--- config.mk ---
export PLATFORM = ihp-sg13g2
export DESIGN_NAME = iterative_alu
export DESIGN_NICKNAME = d
export VERILOG_FILES = /design/src/rtl/iterative_alu.sv
export SDC_FILE = /design/constraint.sdc
export NUM_CORES = 1
export LEC_CHECK = 0
export BUFFER_PORTS_ARGS = -buffer_cell sg13g2_buf_2
export CAP_MARGIN = 20
export CORE_ASPECT_RATIO = 0.7
export CORE_MARGIN = 20
export CORE_UTILIZATION = 25
export CTS_BUF_LIST = sg13g2_buf_16
export CTS_CLUSTER_SIZE = 8
export DETAILED_ROUTE_END_ITERATION = 8
export PLACE_DENSITY = 0.47
export SYNTH_ARGS = -nofsm -noshare
export SYNTH_HDL_FRONTEND = slang
export SYNTH_SLANG_ARGS = --single-unit
--- constraint.sdc ---
create_clock -name clk -period 3.43 [get_ports clk]
set_clock_uncertainty 0.1 [all_clocks]
set_input_delay 0.1715 -clock clk [delete_from_list [all_inputs] [get_ports clk]]
set_output_delay 0.1715 -clock clk [all_outputs]
set_load 0.02 [all_outputs]
--- src/rtl/iterative_alu.sv ---
// ---------------------------------------------------------------------------
// iterative_alu
//
// Execute-stage ALU driven by the 4-bit alu_sel code from the ALU control
// decoder. Logic, arithmetic and compare operations complete in one cycle.
// Shifts walk one bit position per cycle, so a long shift stalls the pipeline
// through the valid/ready handshakes on both sides. Branch flags (zero,
// carry, overflow, sign) are produced alongside every result.
//
// Ports
//   clk            clock, all state updates on the rising edge
//   rst            synchronous active-high reset
//   in_valid       operation offered by the producer
//   in_ready       unit can accept an operation (only while IDLE)
//   alu_sel        operation code
//   op_a, op_b     operands (op_b also carries the shift amount / LUI value)
//   out_valid      result and flags are valid (DONE state)
//   out_ready      consumer takes the result
//   result         operation result
//   zero_flag      result == 0
//   carry_flag     carry-out for ADD, no-borrow for SUB
//   overflow_flag  signed overflow for ADD/SUB
//   sign_flag      result MSB
//   illegal_op     alu_sel was not a defined code
//   busy           unit is not IDLE
// ---------------------------------------------------------------------------
module iterative_alu #(
   parameter int XLEN = 32,
   parameter int SHW  = 5
) (
   input  logic            clk,
   input  logic            rst,
   input  logic            in_valid,
   output logic            in_ready,
   input  logic [3:0]      alu_sel,
   input  logic [XLEN-1:0] op_a,
   input  logic [XLEN-1:0] op_b,
   output logic            out_valid,
   input  logic            out_ready,
   output logic [XLEN-1:0] result,
   output logic            zero_flag,
   output logic            carry_flag,
   output logic            overflow_flag,
   output logic            sign_flag,
   output logic            illegal_op,
   output logic            busy
);

   localparam logic [3:0] OP_ADD   = 4'b0000;
   localparam logic [3:0] OP_SUB   = 4'b0001;
   localparam logic [3:0] OP_PASSB = 4'b0010;
   localparam logic [3:0] OP_OR    = 4'b0100;
   localparam logic [3:0] OP_AND   = 4'b0101;
   localparam logic [3:0] OP_XOR   = 4'b0111;
   localparam logic [3:0] OP_SLL   = 4'b1000;
   localparam logic [3:0] OP_SRL   = 4'b1001;
   localparam logic [3:0] OP_SRA   = 4'b1010;
   localparam logic [3:0] OP_SLT   = 4'b1101;
   localparam logic [3:0] OP_SLTU  = 4'b1111;

   typedef enum logic [1:0] {
      IDLE,
      SHIFT,
      DONE
   } state_t;

   state_t            state;
   state_t            state_next;

   logic [XLEN-1:0]   work;
   logic [SHW-1:0]    count;
   logic [1:0]        shift_kind;

   logic              accept;
   logic              is_shift;
   logic [SHW-1:0]    shamt;

   logic [XLEN:0]     add_sum;
   logic [XLEN:0]     sub_sum;
   logic [XLEN-1:0]   alu_res;
   logic              alu_carry;
   logic              alu_ovf;
   logic              alu_ill;
   logic [XLEN-1:0]   shift_step;

   assign in_ready  = (state == IDLE);
   assign out_valid = (state == DONE);
   assign busy      = (state != IDLE);
   assign accept    = in_valid & in_ready;
   assign shamt     = op_b[SHW-1:0];
   assign is_shift  = (alu_sel == OP_SLL) || (alu_sel == OP_SRL) || (alu_sel == OP_SRA);

   // Single-cycle datapath on the live inputs. Only sampled in the accept
   // cycle, which is what makes later input changes irrelevant. SUB is done
   // as A + ~B + 1 so its carry-out reads directly as "no borrow". A shift
   // by zero degenerates to passing op_a straight through.
   always_comb begin
      alu_res   = '0;
      alu_carry = 1'b0;
      alu_ovf   = 1'b0;
      alu_ill   = 1'b0;
      add_sum   = {1'b0, op_a} + {1'b0, op_b};
      sub_sum   = {1'b0, op_a} + {1'b0, ~op_b} + {{XLEN{1'b0}}, 1'b1};
      case (alu_sel)
         OP_ADD: begin
            alu_res   = add_sum[XLEN-1:0];
            alu_carry = add_sum[XLEN];
            alu_ovf   = (op_a[XLEN-1] == op_b[XLEN-1]) && (add_sum[XLEN-1] != op_a[XLEN-1]);
         end
         OP_SUB: begin
            alu_res   = sub_sum[XLEN-1:0];
            alu_carry = sub_sum[XLEN];
            alu_ovf   = (op_a[XLEN-1] != op_b[XLEN-1]) && (sub_sum[XLEN-1] != op_a[XLEN-1]);
         end
         OP_PASSB: alu_res = op_b;
         OP_OR:    alu_res = op_a | op_b;
         OP_AND:   alu_res = op_a & op_b;
         OP_XOR:   alu_res = op_a ^ op_b;
         OP_SLL, OP_SRL, OP_SRA: alu_res = op_a;
         OP_SLT:   alu_res = {{(XLEN-1){1'b0}}, ($signed(op_a) < $signed(op_b))};
         OP_SLTU:  alu_res = {{(XLEN-1){1'b0}}, (op_a < op_b)};
         default:  alu_ill = 1'b1;
      endcase
   end

   // One-bit step of the iterative shifter. shift_kind is the low two bits
   // of the captured shift opcode: 00 SLL, 01 SRL, 10 SRA.
   always_comb begin
      shift_step = work;
      case (shift_kind)
         2'b00:   shift_step = {work[XLEN-2:0], 1'b0};
         2'b01:   shift_step = {1'b0, work[XLEN-1:1]};
         2'b10:   shift_step = {work[XLEN-1], work[XLEN-1:1]};
         default: shift_step = work;
      endcase
   end

   // Next-state logic. A shift with a non-zero amount spends exactly shamt
   // cycles in SHIFT; the cycle with count == 1 applies the last step and
   // moves to DONE, giving shamt+1 cycles from accept to out_valid.
   always_comb begin
      state_next = state;
      case (state)
         IDLE: begin
            if (accept) begin
               if (is_shift && (shamt != '0)) begin
                  state_next = SHIFT;
               end else begin
                  state_next = DONE;
               end
            end
         end
         SHIFT: begin
            if (count == SHW'(1)) begin
               state_next = DONE;
            end
         end
         DONE: begin
            if (out_ready) begin
               state_next = IDLE;
            end
         end
         default: state_next = IDLE;
      endcase
   end

   // State register. Reset drops any in-flight operation back to IDLE.
   always_ff @(posedge clk) begin
      if (rst) begin
         state <= IDLE;
      end else begin
         state <= state_next;
      end
   end

   // Result, flags and shifter working registers. Results load either at
   // accept (single-cycle ops and zero-length shifts) or on the final shift
   // step, and are otherwise held so DONE presents a stable value under
   // backpressure.
   always_ff @(posedge clk) begin
      if (rst) begin
         result        <= '0;
         zero_flag     <= 1'b0;
         carry_flag    <= 1'b0;
         overflow_flag <= 1'b0;
         sign_flag     <= 1'b0;
         illegal_op    <= 1'b0;
         work          <= '0;
         count         <= '0;
         shift_kind    <= 2'b00;
      end else begin
         case (state)
            IDLE: begin
               if (accept) begin
                  if (is_shift && (shamt != '0)) begin
                     work       <= op_a;
                     count      <= shamt;
                     shift_kind <= alu_sel[1:0];
                  end else begin
                     result        <= alu_res;
                     zero_flag     <= (alu_res == '0);
                     carry_flag    <= alu_carry;
                     overflow_flag <= alu_ovf;
                     sign_flag     <= alu_res[XLEN-1];
                     illegal_op    <= alu_ill;
                  end
               end
            end
            SHIFT: begin
               work  <= shift_step;
               count <= count - SHW'(1);
               if (count == SHW'(1)) begin
                  result        <= shift_step;
                  zero_flag     <= (shift_step == '0);
                  carry_flag    <= 1'b0;
                  overflow_flag <= 1'b0;
                  sign_flag     <= shift_step[XLEN-1];
                  illegal_op    <= 1'b0;
               end
            end
            default: begin
            end
         endcase
      end
   end

endmodule

== Word level (Yosys, flattened, before mapping) ==
Index checks and enable logic that the tools add are counted.
W data, S select, Z words.

* Register bits after elaboration: 78

* $add $sub $neg: 4
* $lt $le $gt $ge: 2
* Equal/unequal tests: 24
* Multiplexer cells: 38
* Bitwise logic cells: 5
* Reductions and logical operators: 19

{| class="wikitable"
|+ Operators with widths
! operator !! count
|-
| $pmux W32 S9 || 1
|-
| $mux W32 || 5
|-
| $pmux W32 S2 || 2
|-
| $pmux W32 S3 || 1
|-
| $add A32 B32 Y33 || 2
|-
| $logic_not A32 Y1 || 2
|-
| $lt A32 B32 Y1 || 2
|-
| $add A33 B1 Y33 const B || 1
|-
| $and A32 B32 Y32 || 1
|-
| $not A32 Y32 || 1
|-
| $or A32 B32 Y32 || 1
|-
| $xor A32 B32 Y32 || 1
|-
| $eq A4 B4 Y1 const B || 5
|-
| $mux W1 || 14
|-
| $pmux W1 S2 || 7
|-
| $eq A4 B3 Y1 const B || 3
|-
| $reduce_or A11 Y1 || 1
|-
| $mux W5 || 2
|-
| $pmux W5 S2 || 1
|-
| $reduce_and A3 Y1 || 3
|-
| $mux W2 || 4
|-
| $ne A2 B1 Y1 const B || 3
|-
| $pmux W2 S3 || 1
|-
| $eq A5 B1 Y1 const B || 1
|-
| 17 further kinds || 27
|}

== Longest topological paths before layout ==
Gate-level depths: netlist of run 1.

* Word-level depth: 9
* Mapped depth: 21
* Mapped depth without buffers: 14

== Worst setup path before layout of run 1 ==
Ideal clock, no wire load.

* Kind: input -> register
* From: input op_a[0]
* To: register zero_flag
* Setup time: 0.129 ns
* Arrival time: 2.294 ns
* Path slack: 0.907 ns
* Stages on the path: 18
* Buffers on the path: 4
* Path through: buf_4 a22oi_1 buf_2 o21ai_1 a221oi_1 buf_2 a221oi_1 buf_4 a21oi_2 o21ai_1 mux2_1 nor4_2 nand4_1 nor4_2 nand3_1 nor4_2 nand4_1 o21ai_1

* Longest elaborated chain between the ends: 7

{| class="wikitable"
|+ Ends and longest elaborated chain
! item !! RTL line !! text
|-
| start: declaration || 36 || <nowiki>input logic [XLEN-1:0] op_a,</nowiki>
|-
| $add A32 B32 Y33 || 103 || <nowiki>sub_sum = {1'b0, op_a} + {1'b0, ~op_b} + {{XLEN{1'b0}}, 1'b1};</nowiki>
|-
| $add A33 B1 Y33 || 103 ||
|-
| $pmux W32 S9 (*) || 104 || <nowiki>case (alu_sel)</nowiki>
|-
| $logic_not A32 Y1 (*) || 201 || <nowiki>zero_flag <= (alu_res == '0);</nowiki>
|-
| $mux W1 (*) || 195 || <nowiki>if (is_shift && (shamt != '0)) begin</nowiki>
|-
| $mux W1 (*) || 194 || <nowiki>if (accept) begin</nowiki>
|-
| $pmux W1 S2 (*) || 192 || <nowiki>case (state)</nowiki>
|-
| end signal: assignment || 201 ||
|-
| end signal: assignment || 214 || <nowiki>zero_flag <= (shift_step == '0);</nowiki>
|-
| end: declaration || 41 || <nowiki>output logic zero_flag,</nowiki>
|}

Mark *: on every way between the ends. The rest lies on a longest branch, timed or not. The select of a mux whose other input is x is not followed.
A chain may end at the register's enable or synchronous reset.

== Worst setup path after layout of run 1 ==
* From: input op_b[6]
* To: register zero_flag

* Longest elaborated chain between the ends: 8

{| class="wikitable"
|+ Ends and longest elaborated chain
! item !! RTL line !! text
|-
| start: declaration || 37 || <nowiki>input logic [XLEN-1:0] op_b,</nowiki>
|-
| $not A32 Y32 || 103 ||
|-
| $add A32 B32 Y33 || 103 ||
|-
| $add A33 B1 Y33 || 103 ||
|-
| $pmux W32 S9 (*) || 104 ||
|-
| $logic_not A32 Y1 (*) || 201 ||
|-
| $mux W1 (*) || 195 ||
|-
| $mux W1 (*) || 194 ||
|-
| $pmux W1 S2 (*) || 192 ||
|}

Marked as above.

==> results of run 1 <==
## cell usage after synthesis (25+ instances only)
library cell and number:
sg13g2_a21oi_1 174, sg13g2_a221oi_1 57, sg13g2_a22oi_1 53, sg13g2_and2_1 54, sg13g2_buf_1 149, sg13g2_buf_2 47, sg13g2_buf_4 25, sg13g2_dfrbpq_1 77
sg13g2_inv_1 57, sg13g2_nand2_1 167, sg13g2_nand2b_1 65, sg13g2_nand3_1 88, sg13g2_nand4_1 25, sg13g2_nor2_1 220, sg13g2_nor2b_1 33, sg13g2_nor3_1 70
sg13g2_nor4_1 30, sg13g2_o21ai_1 249, sg13g2_or2_1 53
## worst max-delay path: cells and delay by family
| kind | cells | cell delay [ps] |
|---|---|---|
| and+or+nand+nor | 11 | 2000 |
| buffers and inverters | 3 | 400 |
| AOI/OAI and AO/OA | 3 | 610 |
## final timing paths
path,endpoint,depth (start not counted),startpoint,slack [ps]
worst min-delay path,state[0],3,out_ready,80
worst min register to register,result[0],2,result[0],190
worst max register to register,zero_flag,15,count[1],530
worst max-delay path,zero_flag,17,op_b[6],220
## per-layer routing
metal	vias up	track usage (%)
Metal2	6402	17.4
Metal4	8	0.0557
Metal1	6803	-
Metal3	389	15.9
Metal5	-	0.0720
## kinds of logic after synthesis
logic type | count (synthesis)
flops | 77
xor+xnor | 43
compound gates | 562
buf+inv | 296
other cells | 1
mux | 21
simple gates | 868
## stage by stage
| step | area [um2] | utilization (%) | setup TNS [ps] | total power, mW |
|---|---|---|---|---|
| after floorplan | 21300 | - | 0 | 2.06 |
| after global placement | 21400 | 26.6 | 0 | 2.35 |
| after detailed placement | 21400 | 26.6 | -8.89 | 2.36 |
| after CTS | 22200 | 27.6 | 0 | 3.41 |
| after global routing | 22300 | 27.6 | 0 | 3.57 |
| final | 22300 | 27.6 | 0 | 3.41 |
## flip-flops by register name (all words and copies together) (netlist names)
| signal | flops |
|---|---|
| zero_flag | 1 |
| illegal_op | 1 |
| carry_flag | 1 |
| shift_kind | 2 |
| sign_flag | 1 |
| result | 31 |
| state | 2 |
| count | 5 |
| overflow_flag | 1 |
| work | 32 |
## power groups by stage
stage	Combinational, mW	Clock (mW)	Sequential (mW)
5_1_grt	1.13	1.10	1.34
3_5_place_dp	1.01	0	1.34
6_report	1.03	1.05	1.33
3_3_place_gp	1.01	0	1.34
2_1_floorplan	0.713	0	1.35
4_1_cts	1.02	1.06	1.33
## area by class of cell
cell class                      instances  area share [%]
Clock buffer                           17            3.47
Timing Repair Buffer                  325            11.6
Sequential cell                        77            17.0
Multi-Input combinational cell       1494            64.0
Tie cell                               77            2.51
Inverter                               57            1.39
Clock inverter                          3          0.0734
## layout by cell type, fill, tap and decap left out, types with 33 or more instances in the layout
cell / netlist / routed
sg13g2_o21ai_1: 249 / 249
sg13g2_nor2_1: 220 / 220
sg13g2_buf_1: 149 / 206
sg13g2_a21oi_1: 174 / 174
sg13g2_nand2_1: 167 / 167
sg13g2_buf_2: 47 / 119
sg13g2_nand3_1: 88 / 88
sg13g2_dfrbpq_1: 77 / 77
sg13g2_tiehi: 1 / 77
sg13g2_nor3_1: 70 / 70
sg13g2_nand2b_1: 65 / 65
sg13g2_inv_1: 57 / 60
sg13g2_a221oi_1: 57 / 57
sg13g2_and2_1: 54 / 54
sg13g2_or2_1: 53 / 53
sg13g2_a22oi_1: 53 / 53
sg13g2_nor2b_1: 33 / 33
==> impl_summary.log, run 1 <==
INFO  metric outcome = finished with violations
INFO  metric violations = fanout limit
INFO  metric critPathCaptureType = flip-flop
INFO  metric tritoncts = done
INFO  metric number_of_global_route_vias_before_repair = 13700
INFO  metric yosysUniqueCellTypes = 37
INFO  metric drv.max_cap_violation_count = 0
INFO  metric avgSynthCellArea = 11.1 um2
INFO  metric floorplan.core_area = 80500 um2
INFO  metric drtIter0Drc = 696
INFO  metric maxSlewHeadroom = 77.2%
INFO  metric n_antenna_cell = 0
INFO  metric unrepaired_setup_endpoints_after_global_routing = false
INFO  metric worst-setup-path-type = in -> reg
INFO  metric fmax = 311 MHz
INFO  metric synth.cell_area = 20700 um2
INFO  metric synth-compound-area-share = 27.2%
INFO  metric report.final.slew_viol_count = 0
INFO  metric worst_skew_pair.late_latency = 220 ps
INFO  metric multi_input_comb_area = 14200 um2
INFO  metric die-area = 108000 um2
INFO  metric ys_dominant_reg_cell = sg13g2_dfrbpq_1
INFO  metric pins_over_their_fanout_limit = 1
INFO  metric routed-via-count = 13600
INFO  metric detail_route.wirelength.metal2 = 31.2 mm
INFO  metric seq_area_frac_synth = 18.2%
INFO  metric synth_area_leader_cell = sg13g2_dfrbpq_1
INFO  metric port_buffers = 111
INFO  metric root_buffer = sg13g2_buf_16
INFO  metric report.final.setup_viol = 0
INFO  metric timing.critical_path.fanout_max = 7
INFO  metric total_clock_sinks = 77
INFO  metric cts.reportedPaths.clkPinSlew = 30 ps
INFO  metric synth_comb_area_leader = simple AND/OR/NAND/NOR gates
INFO  metric critical_path_cell_sequence = buf_2, nor2b_1, a21oi_1, a221oi_1, buf_1, or2_1, or4_1, nand4_1, or2_1, nor4_1, nand4_1, buf_1, nor4_2, nand3_1, nor4_2, nand4_1, o21ai_1
INFO  metric post-route-period-util = 93.7%
INFO  metric synthTopCellsByArea = sg13g2_dfrbpq_1 (18%), sg13g2_o21ai_1 (11%), sg13g2_nor2_1 (7.7%)
INFO  metric avgRoutedWirePerCell = 34.5 um
INFO  metric grt_pass1_wl = 102 mm
INFO  metric first_pass_iters = 4
INFO  metric cts-htree-levels = 4
INFO  metric tap_cell_count = 0
INFO  metric share_clk_of_total_power = 30.7%
INFO  metric critPathArrivalTime = 3210 ps
INFO  metric stdcell_count = 2050
INFO  metric postCtsSetupRepairBufs = 0
INFO  metric worst-endpoint-required = 3420 ps
INFO  metric synthXorXnorAreaFrac = 3.02%
INFO  metric drive_gt1_share = 8.00%
INFO  metric layout_min_cycle_time = 3210 ps
INFO  metric switching_share = 30.4%
INFO  metric clockBufferDepth = 2
INFO  metric post-synth-top-area-fraction = 18.2%
INFO  metric placement.setup.worst_slack = -8.89 ps
INFO  metric antenna_found_initial = 0
INFO  metric global_route.overflow_total = 0
INFO  metric power.switching = 1.04 mW
INFO  metric die_h = 281 um
INFO  metric critPathLaunchType = primary input
INFO  metric tightest_slew = 571 ps
INFO  metric drt_antenna_net_count = 0
INFO  metric synth.area.mux_share = 1.85%
INFO  metric wl_metal3 = 36.9 mm
INFO  metric route.top_layer_used = Metal5
INFO  metric power.combinational.fraction = 30.2%
INFO  metric post-dp-hpwl = 59.7 mm
INFO  metric post_synth_inst_count = 1868
INFO  metric internal_power = 2.37 mW
INFO  metric cts.repair.resized = 0
INFO  metric drcViolationCount = 0
INFO  metric cellLeakagePower = 3680 nW
INFO  metric synth_warnings = 1
INFO  metric fin_worst_hold_slack = 75.8 ps
INFO  metric dp.cells = 2028
INFO  metric postSynthRegisterBits = 77
INFO  metric num-fill-cells = 5795
INFO  metric seq_power_share = 39.1%
INFO  metric post_drt_via_cell_ratio = 6.64
INFO  metric initial_utilization = 25.7%
INFO  metric final_hold_viol_count = 0
INFO  metric simple_logic_cell_fraction_of_the_synthesized_area = 36.8%
INFO  metric finalWirelength = 70.6 mm
INFO  metric crit_top_cell = sg13g2_nand4_1
INFO  metric place_congestion = 0.519
INFO  metric hp-class = in -> reg
INFO  metric synth_to_final_area_change = 7.50%
INFO  metric critical-path-max-stage-delay = 350 ps
INFO  metric groute.usage.overall = 8.34%
INFO  metric die_w = 384 um
INFO  metric critical-path-slowest-cell = sg13g2_a221oi_1
INFO  metric metal4_wirelength = 2.34 mm
INFO  metric ctsHoldBuffers = 0
INFO  metric final_nets = 2121
INFO  metric sequential_cell_area = 3770 um2
INFO  metric grt_max_degree = 17
INFO  metric number_of_cts_inserted_buffers = 17
INFO  metric irDropWorstVdd = 4.83 mV
INFO  metric setup_ws = 215 ps
INFO  metric placement_row_count = 62
INFO  metric power_density = 153 nW/um2
INFO  metric floorplan.io_pins = 112
No activity file was read; power rests on OpenSTA's default activity.
==> run 2, diff against run 1 <==
--- a/config.mk
+++ b/config.mk
@@ -13,7 +13,7 @@
 export CTS_BUF_LIST = sg13g2_buf_16
 export CTS_CLUSTER_SIZE = 8
 export DETAILED_ROUTE_END_ITERATION = 8
-export PLACE_DENSITY = 0.47
+export PLACE_DENSITY = 0.48
 export SYNTH_ARGS = -nofsm -noshare
 export SYNTH_HDL_FRONTEND = slang
 export SYNTH_SLANG_ARGS = --single-unit
==> constraint.sdc (replaced) <==
create_clock -name clk -period 2.8 [get_ports clk]
set_clock_uncertainty 0.1 [all_clocks]
set_input_delay 0.14 -clock clk [delete_from_list [all_inputs] [get_ports clk]]
set_output_delay 0.14 -clock clk [all_outputs]
set_load 0.02 [all_outputs]
==> impl_summary.log, run 2 (same netlist as run 1, synthesis figures left out) <==
INFO  metric outcome = finished with violations
INFO  metric violations = fanout limit
INFO  metric final_core_utilization = 30.0%
INFO  metric die_h = 281 um
INFO  metric critPathLaunchType = primary input
INFO  metric routed-via-count = 14300
INFO  metric tightest_slew = 401 ps
INFO  metric first_pass_iters = 5
INFO  metric maxSlewHeadroom = 84.0%
INFO  metric critPathCaptureType = flip-flop
INFO  metric n_antenna_cell = 0
INFO  metric pins_over_their_fanout_limit = 1
INFO  metric final_hold_viol_count = 0
INFO  metric largest_reg_flops = 32
INFO  metric drt_antenna_net_count = 0
INFO  metric totalPowerFinal = 4.30 mW
INFO  metric die_w = 384 um
INFO  metric number_of_cts_inserted_buffers = 17
INFO  metric critical_path_cell_sequence = buf_2, buf_1, nand2_1, a221oi_1, nor4_2, a221oi_1, buf_8, a21oi_2, o21ai_1, mux2_1, nor4_2, buf_2, nand4_1, buf_4, nor4_2, nand3_1, nor4_2, nand4_1, o21ai_1
INFO  metric num-fill-cells = 5716
INFO  metric dpl-instance-area = 23100 um2
INFO  metric grt_pass1_wl = 104 mm
INFO  metric report.final.setup_viol = 0
INFO  metric layout_min_cycle_time = 2780 ps
INFO  metric timing.critical_path.fanout_max = 3
INFO  metric fmax = 359 MHz
INFO  metric cellLeakagePower = 3590 nW
INFO  metric registers.top_by_ff_count = work
INFO  metric worst-endpoint-required = 2790 ps
INFO  metric irDropWorstVdd = 3.23 mV
INFO  metric layout_top_registers = work x32, result x31, count x5
INFO  metric total_clock_sinks = 77
INFO  metric mostFrequentLayoutCells = sg13g2_buf_1 (371), sg13g2_o21ai_1 (249), sg13g2_nor2_1 (220)
INFO  metric power_density = 178 nW/um2
INFO  metric floorplan.io_pins = 112
INFO  metric place_congestion = 0.538
INFO  metric worst_skew_pair.late_latency = 220 ps
INFO  metric critical-path-slowest-cell = sg13g2_a221oi_1
INFO  metric post-route-period-util = 99.4%
INFO  metric post_drt_via_cell_ratio = 6.31
INFO  metric groute.usage.overall = 8.38%
INFO  metric critical-path-max-stage-delay = 320 ps
INFO  metric grt_max_degree = 17
INFO  metric setup_ws = 17.5 ps
INFO  metric r2r_slack = 290 ps
INFO  metric drtIter0Drc = 763
INFO  metric avgRoutedWirePerCell = 31.3 um
INFO  metric finalWirelength = 70.8 mm
INFO  metric cts-htree-levels = 4
INFO  metric antenna_found_initial = 0
INFO  metric port_buffers = 111
INFO  metric cts.reportedPaths.clkPinSlew = 20 ps
INFO  metric die-area = 108000 um2
INFO  metric drive_gt1_share = 9.51%
INFO  metric post-dp-hpwl = 60.4 mm
INFO  metric placement_row_count = 62
INFO  metric layout.cells.most_common = sg13g2_buf_1
INFO  metric number_of_global_route_vias_before_repair = 14600
INFO  metric dp.cells = 2228
INFO  metric synth_to_final_area_change = 16.6%
INFO  metric stdcell_count = 2261
INFO  metric unrepaired_setup_endpoints_after_global_routing = true
INFO  metric post-route-cell-area = 24100 um2
INFO  metric hp-class = in -> reg
INFO  metric crit_top_cell = sg13g2_nor4_2
INFO  metric placement.setup.worst_slack = -505 ps
INFO  metric clockBufferDepth = 2
INFO  metric critPathArrivalTime = 2770 ps
INFO  metric floorplan.core_area = 80500 um2
INFO  metric drv.max_cap_violation_count = 0
INFO  metric initial_utilization = 25.7%
INFO  metric worst-setup-path-type = in -> reg
INFO  metric global_route.overflow_total = 0
INFO  metric root_buffer = sg13g2_buf_16
INFO  metric final_nets = 2332
INFO  metric tritoncts = done
INFO  metric drcViolationCount = 0
INFO  metric tap_cell_count = 0
INFO  metric report.final.slew_viol_count = 0
-- run 2: cell types whose count changed in the layout (fill, tap and decap cells not counted), sizes merged --
cell,change
buf,+211
-- run 2: repair_timing --
| action | 4_1_cts | 5_1_grt |
|---|---|---|
| gates cloned | 0 | 0 |
| pin swaps | 12 | 16 |
| endpoints found under the setup margin | 2 | 11 |
| resized for setup | 3 | 14 |
| setup buffers | 7 | 6 |
| hold buffers | 0 | 0 |
-- run 2: final cells by class --
| cell class | count | area, um2 | area share [%] |
|---|---|---|---|
| Tie cell | 77 | 559 | 2.32 |
| Timing Repair Buffer | 536 | 4410 | 18.3 |
| Clock buffer | 17 | 771 | 3.20 |
| Inverter | 57 | 310 | 1.29 |
| Sequential cell | 77 | 3770 | 15.6 |
| Clock inverter | 3 | 16.3 | 0.0677 |
| Multi-Input combinational cell | 1494 | 14300 | 59.2 |
-- run 2: power by group --
| group | internal (mW) | switching [mW] |
|---|---|---|
| Sequential | 1.59 | 0.0351 |
| Combinational | 0.530 | 0.864 |
| Clock | 0.878 | 0.397 |
-- run 2: worst paths after layout --
check	from	end	depth (start not counted)
hold / removal	out_ready	state[0]	3
setup / recovery	op_a[5]	zero_flag	19
setup reg to reg	count[1]	zero_flag	15
hold reg to reg	result[29]	result[29]	2
-- run 2: routing by layer --
layer / global-route usage (%) / wire length (um)
Metal5: 0 / 76
Metal4: 0.103 / 2180
Metal3: 15.9 / 36400
Metal2: 17.7 / 32100
-- run 2: worst max-delay path, delay by kind of cell --
kind,cells,cell delay [ps]
buf+inv,5,560
compound gates,5,910
mux,1,210
simple gates,8,940
-- run 2: metrics by stage --
stage	hold WS, ps	setup TNS (ps)
6_report	62.4	0
2_1_floorplan	185	0
4_1_cts	36.4	0
3_3_place_gp	190	-1960
5_1_grt	66.5	-146
3_5_place_dp	189	-2120
==> run 3, diff against run 2 <==
--- a/config.mk
+++ b/config.mk
@@ -9,11 +9,11 @@
 export CAP_MARGIN = 20
 export CORE_ASPECT_RATIO = 0.7
 export CORE_MARGIN = 20
-export CORE_UTILIZATION = 25
+export CORE_UTILIZATION = 30
 export CTS_BUF_LIST = sg13g2_buf_16
 export CTS_CLUSTER_SIZE = 8
 export DETAILED_ROUTE_END_ITERATION = 8
-export PLACE_DENSITY = 0.48
+export PLACE_DENSITY = 0.55
 export SYNTH_ARGS = -nofsm -noshare
 export SYNTH_HDL_FRONTEND = slang
 export SYNTH_SLANG_ARGS = --single-unit
==> constraint.sdc (replaced) <==
create_clock -name clk -period 2.8 [get_ports clk]
set_clock_uncertainty 0.1 [all_clocks]
set_input_delay 0.7 -clock clk [delete_from_list [all_inputs] [get_ports clk]]
set_output_delay 0.7 -clock clk [all_outputs]
set_load 0.02 [all_outputs]
==> impl_summary.log, run 3 (same netlist as run 1, synthesis figures left out) <==
INFO  metric outcome = finished with violations
INFO  metric violations = fanout limit, setup timing
INFO  metric critPathArrivalTime = 3230 ps
INFO  metric finalWirelength = 71.3 mm
INFO  metric die-area = 91900 um2
INFO  metric layout_top_registers = work x32, result x31, count x5
INFO  metric critical_path_cell_sequence = buf_16, buf_16, nand2b_1, a221oi_1, buf_2, o21ai_1, nand3_1, a221oi_1, buf_8, buf_1, mux2_1, a21oi_2, nor3_2, nand4_1, nor4_2, nand3_1, buf_2, nor4_2, nand4_1, o21ai_1
INFO  metric final_hold_viol_count = 0
INFO  metric grt_pass1_wl = 106 mm
INFO  metric number_of_cts_inserted_buffers = 17
INFO  metric timing.critical_path.fanout_max = 6
INFO  metric hp-class = reg -> reg
INFO  metric report.final.slew_viol_count = 0
INFO  metric cellLeakagePower = 2660 nW
INFO  metric first_pass_iters = 4
INFO  metric tap_cell_count = 0
INFO  metric routed-via-count = 15200
INFO  metric grt_max_degree = 17
INFO  metric worstSetupEndpoint = zero_flag
INFO  metric fmax = 308 MHz
INFO  metric pins_over_their_fanout_limit = 1
INFO  metric post-dp-hpwl = 60.7 mm
INFO  metric critical-path-slowest-cell = sg13g2_a221oi_1
INFO  metric sequential_cell_area = 3770 um2
INFO  metric total_clock_sinks = 77
INFO  metric number_of_global_route_vias_before_repair = 15000
INFO  metric die_h = 260 um
INFO  metric worstSetupStartpoint = op_a[1]
INFO  metric post_drt_via_cell_ratio = 6.19
INFO  metric post-route-period-util = 116%
INFO  metric floorplan.core_area = 67500 um2
INFO  metric die_w = 354 um
INFO  metric groute.usage.overall = 9.85%
INFO  metric fin_worst_hold_slack = 201 ps
INFO  metric critical-path-max-stage-delay = 270 ps
INFO  metric registers.top_by_ff_count = work
INFO  metric n_antenna_cell = 0
INFO  metric layout.cells.most_common = sg13g2_buf_1
INFO  metric critPathLaunchType = primary input
INFO  metric largest_reg_flops = 32
INFO  metric antenna_found_initial = 0
INFO  metric irDropWorstVdd = 6.10 mV
INFO  metric drive_gt1_share = 13.4%
INFO  metric root_buffer = sg13g2_buf_16
INFO  metric r2r_slack = 0 ps
INFO  metric num-fill-cells = 4649
INFO  metric worst_skew_pair.late_latency = 230 ps
INFO  metric drcViolationCount = 0
INFO  metric layout_min_cycle_time = 3250 ps
INFO  metric setup_ws = -448 ps
INFO  metric synth_to_final_area_change = 26.4%
INFO  metric worstReg2RegStart = count[1]
INFO  metric mostFrequentLayoutCells = sg13g2_buf_1 (493), sg13g2_o21ai_1 (249), sg13g2_nor2_1 (219)
INFO  metric r2r_end = zero_flag
INFO  metric worst_path_dominant_cell_family = simple AND/OR/NAND/NOR gates
INFO  metric tightest_slew = 383 ps
INFO  metric r2r_cells = 15
INFO  metric clockBufferDepth = 2
INFO  metric global_route.overflow_total = 0
INFO  metric initial_utilization = 30.6%
INFO  metric cts-htree-levels = 4
INFO  metric floorplan.io_pins = 112
INFO  metric cts.reportedPaths.clkPinSlew = 30 ps
INFO  metric totalPowerFinal = 4.43 mW
INFO  metric avgRoutedWirePerCell = 29.0 um
INFO  metric drtIter0Drc = 1053
INFO  metric maxSlewHeadroom = 84.7%
INFO  metric cp.depth = 20
INFO  metric drt_antenna_net_count = 0
INFO  metric drv.max_cap_violation_count = 0
INFO  metric worst-setup-path-type = in -> reg
INFO  metric min-delay-start = carry_flag
INFO  metric fin_tns_setup = -3380 ps
INFO  metric power_density = 169 nW/um2
INFO  metric unrepaired_setup_endpoints_after_global_routing = true
INFO  metric placement_row_count = 57
INFO  metric final_core_utilization = 38.7%
INFO  metric crit_buf_inv = 6
INFO  metric tritoncts = done
INFO  metric port_buffers = 111
INFO  metric worst-endpoint-required = 2790 ps
INFO  metric place_congestion = 0.557
INFO  metric multi_input_comb_area = 14500 um2
INFO  metric critPathCaptureType = flip-flop
INFO  metric report.final.setup_viol = 13
INFO  metric final_nets = 2531
## run 3: cell types whose count changed in the layout (fill, tap and decap cells not counted), sizes merged
cell / delta
buf: +199
## run 3: layout make-up
cell class                 count  area share [%]
sequential                    77            14.4
clock inverter                 3          0.0624
inverter                      57            1.19
clock buffer                  17            2.95
timing repair buffer         735            23.8
tie                           77            2.14
multi-input combinational   1494            55.4
## run 3: how the worst min path moves through the flow
stage / to / slack [ps] / depth (start not counted)
after CTS: carry_flag / 200 / 2
after floorplan: work[0] / 180 / 2
final: carry_flag / 200 / 2
after global placement: result[0] / 190 / 2
after global routing: result[29] / 220 / 2
after detailed placement: result[0] / 190 / 2
## run 3: layer usage
layer	up-vias	wire [um]	part of all wire (%)	global-route usage [%]
Metal1	7629	-	-	-
Metal2	7023	30600	43	20.5
Metal3	561	37100	52	18.7
Metal4	13	3420	4.8	0.169
Metal5	-	168	0.24	0.0441
## run 3: worst reg2reg max path: cells and delay by family (launching register included)
kind	cells	stage delay (ps)
and+or+nand+nor	11	1810
AOI/OAI and AO/OA	3	400
DFF	1	200
buffers and inverters	1	140
## run 3: through the flow
| stage | worst slack [ps] | std cells | area, um2 |
|---|---|---|---|
| 3_3_place_gp | -677 | 2397 | 24600 |
| 2_1_floorplan | -178 | 1944 | 21300 |
| 5_1_grt | -586 | 2460 | 26200 |
| 4_1_cts | -374 | 2450 | 25800 |
| 3_5_place_dp | -728 | 2397 | 24600 |
| 6_report | -448 | 2460 | 26200 |
## run 3: report_power, final
group,internal (mW),total [mW],switching (mW)
combinational,0.623,1.54,0.914
sequential,1.59,1.63,0.0351
clock,0.878,1.27,0.386
total,3.09,4.43,1.34
## run 3: repair_timing
item	4_1_cts	5_1_grt
setup buffers	37	21
setup endpoints to repair	12	16
pin swaps	51	68
hold endpoints to repair	0	0
gates resized for setup	31	43
hold buffers	0	0
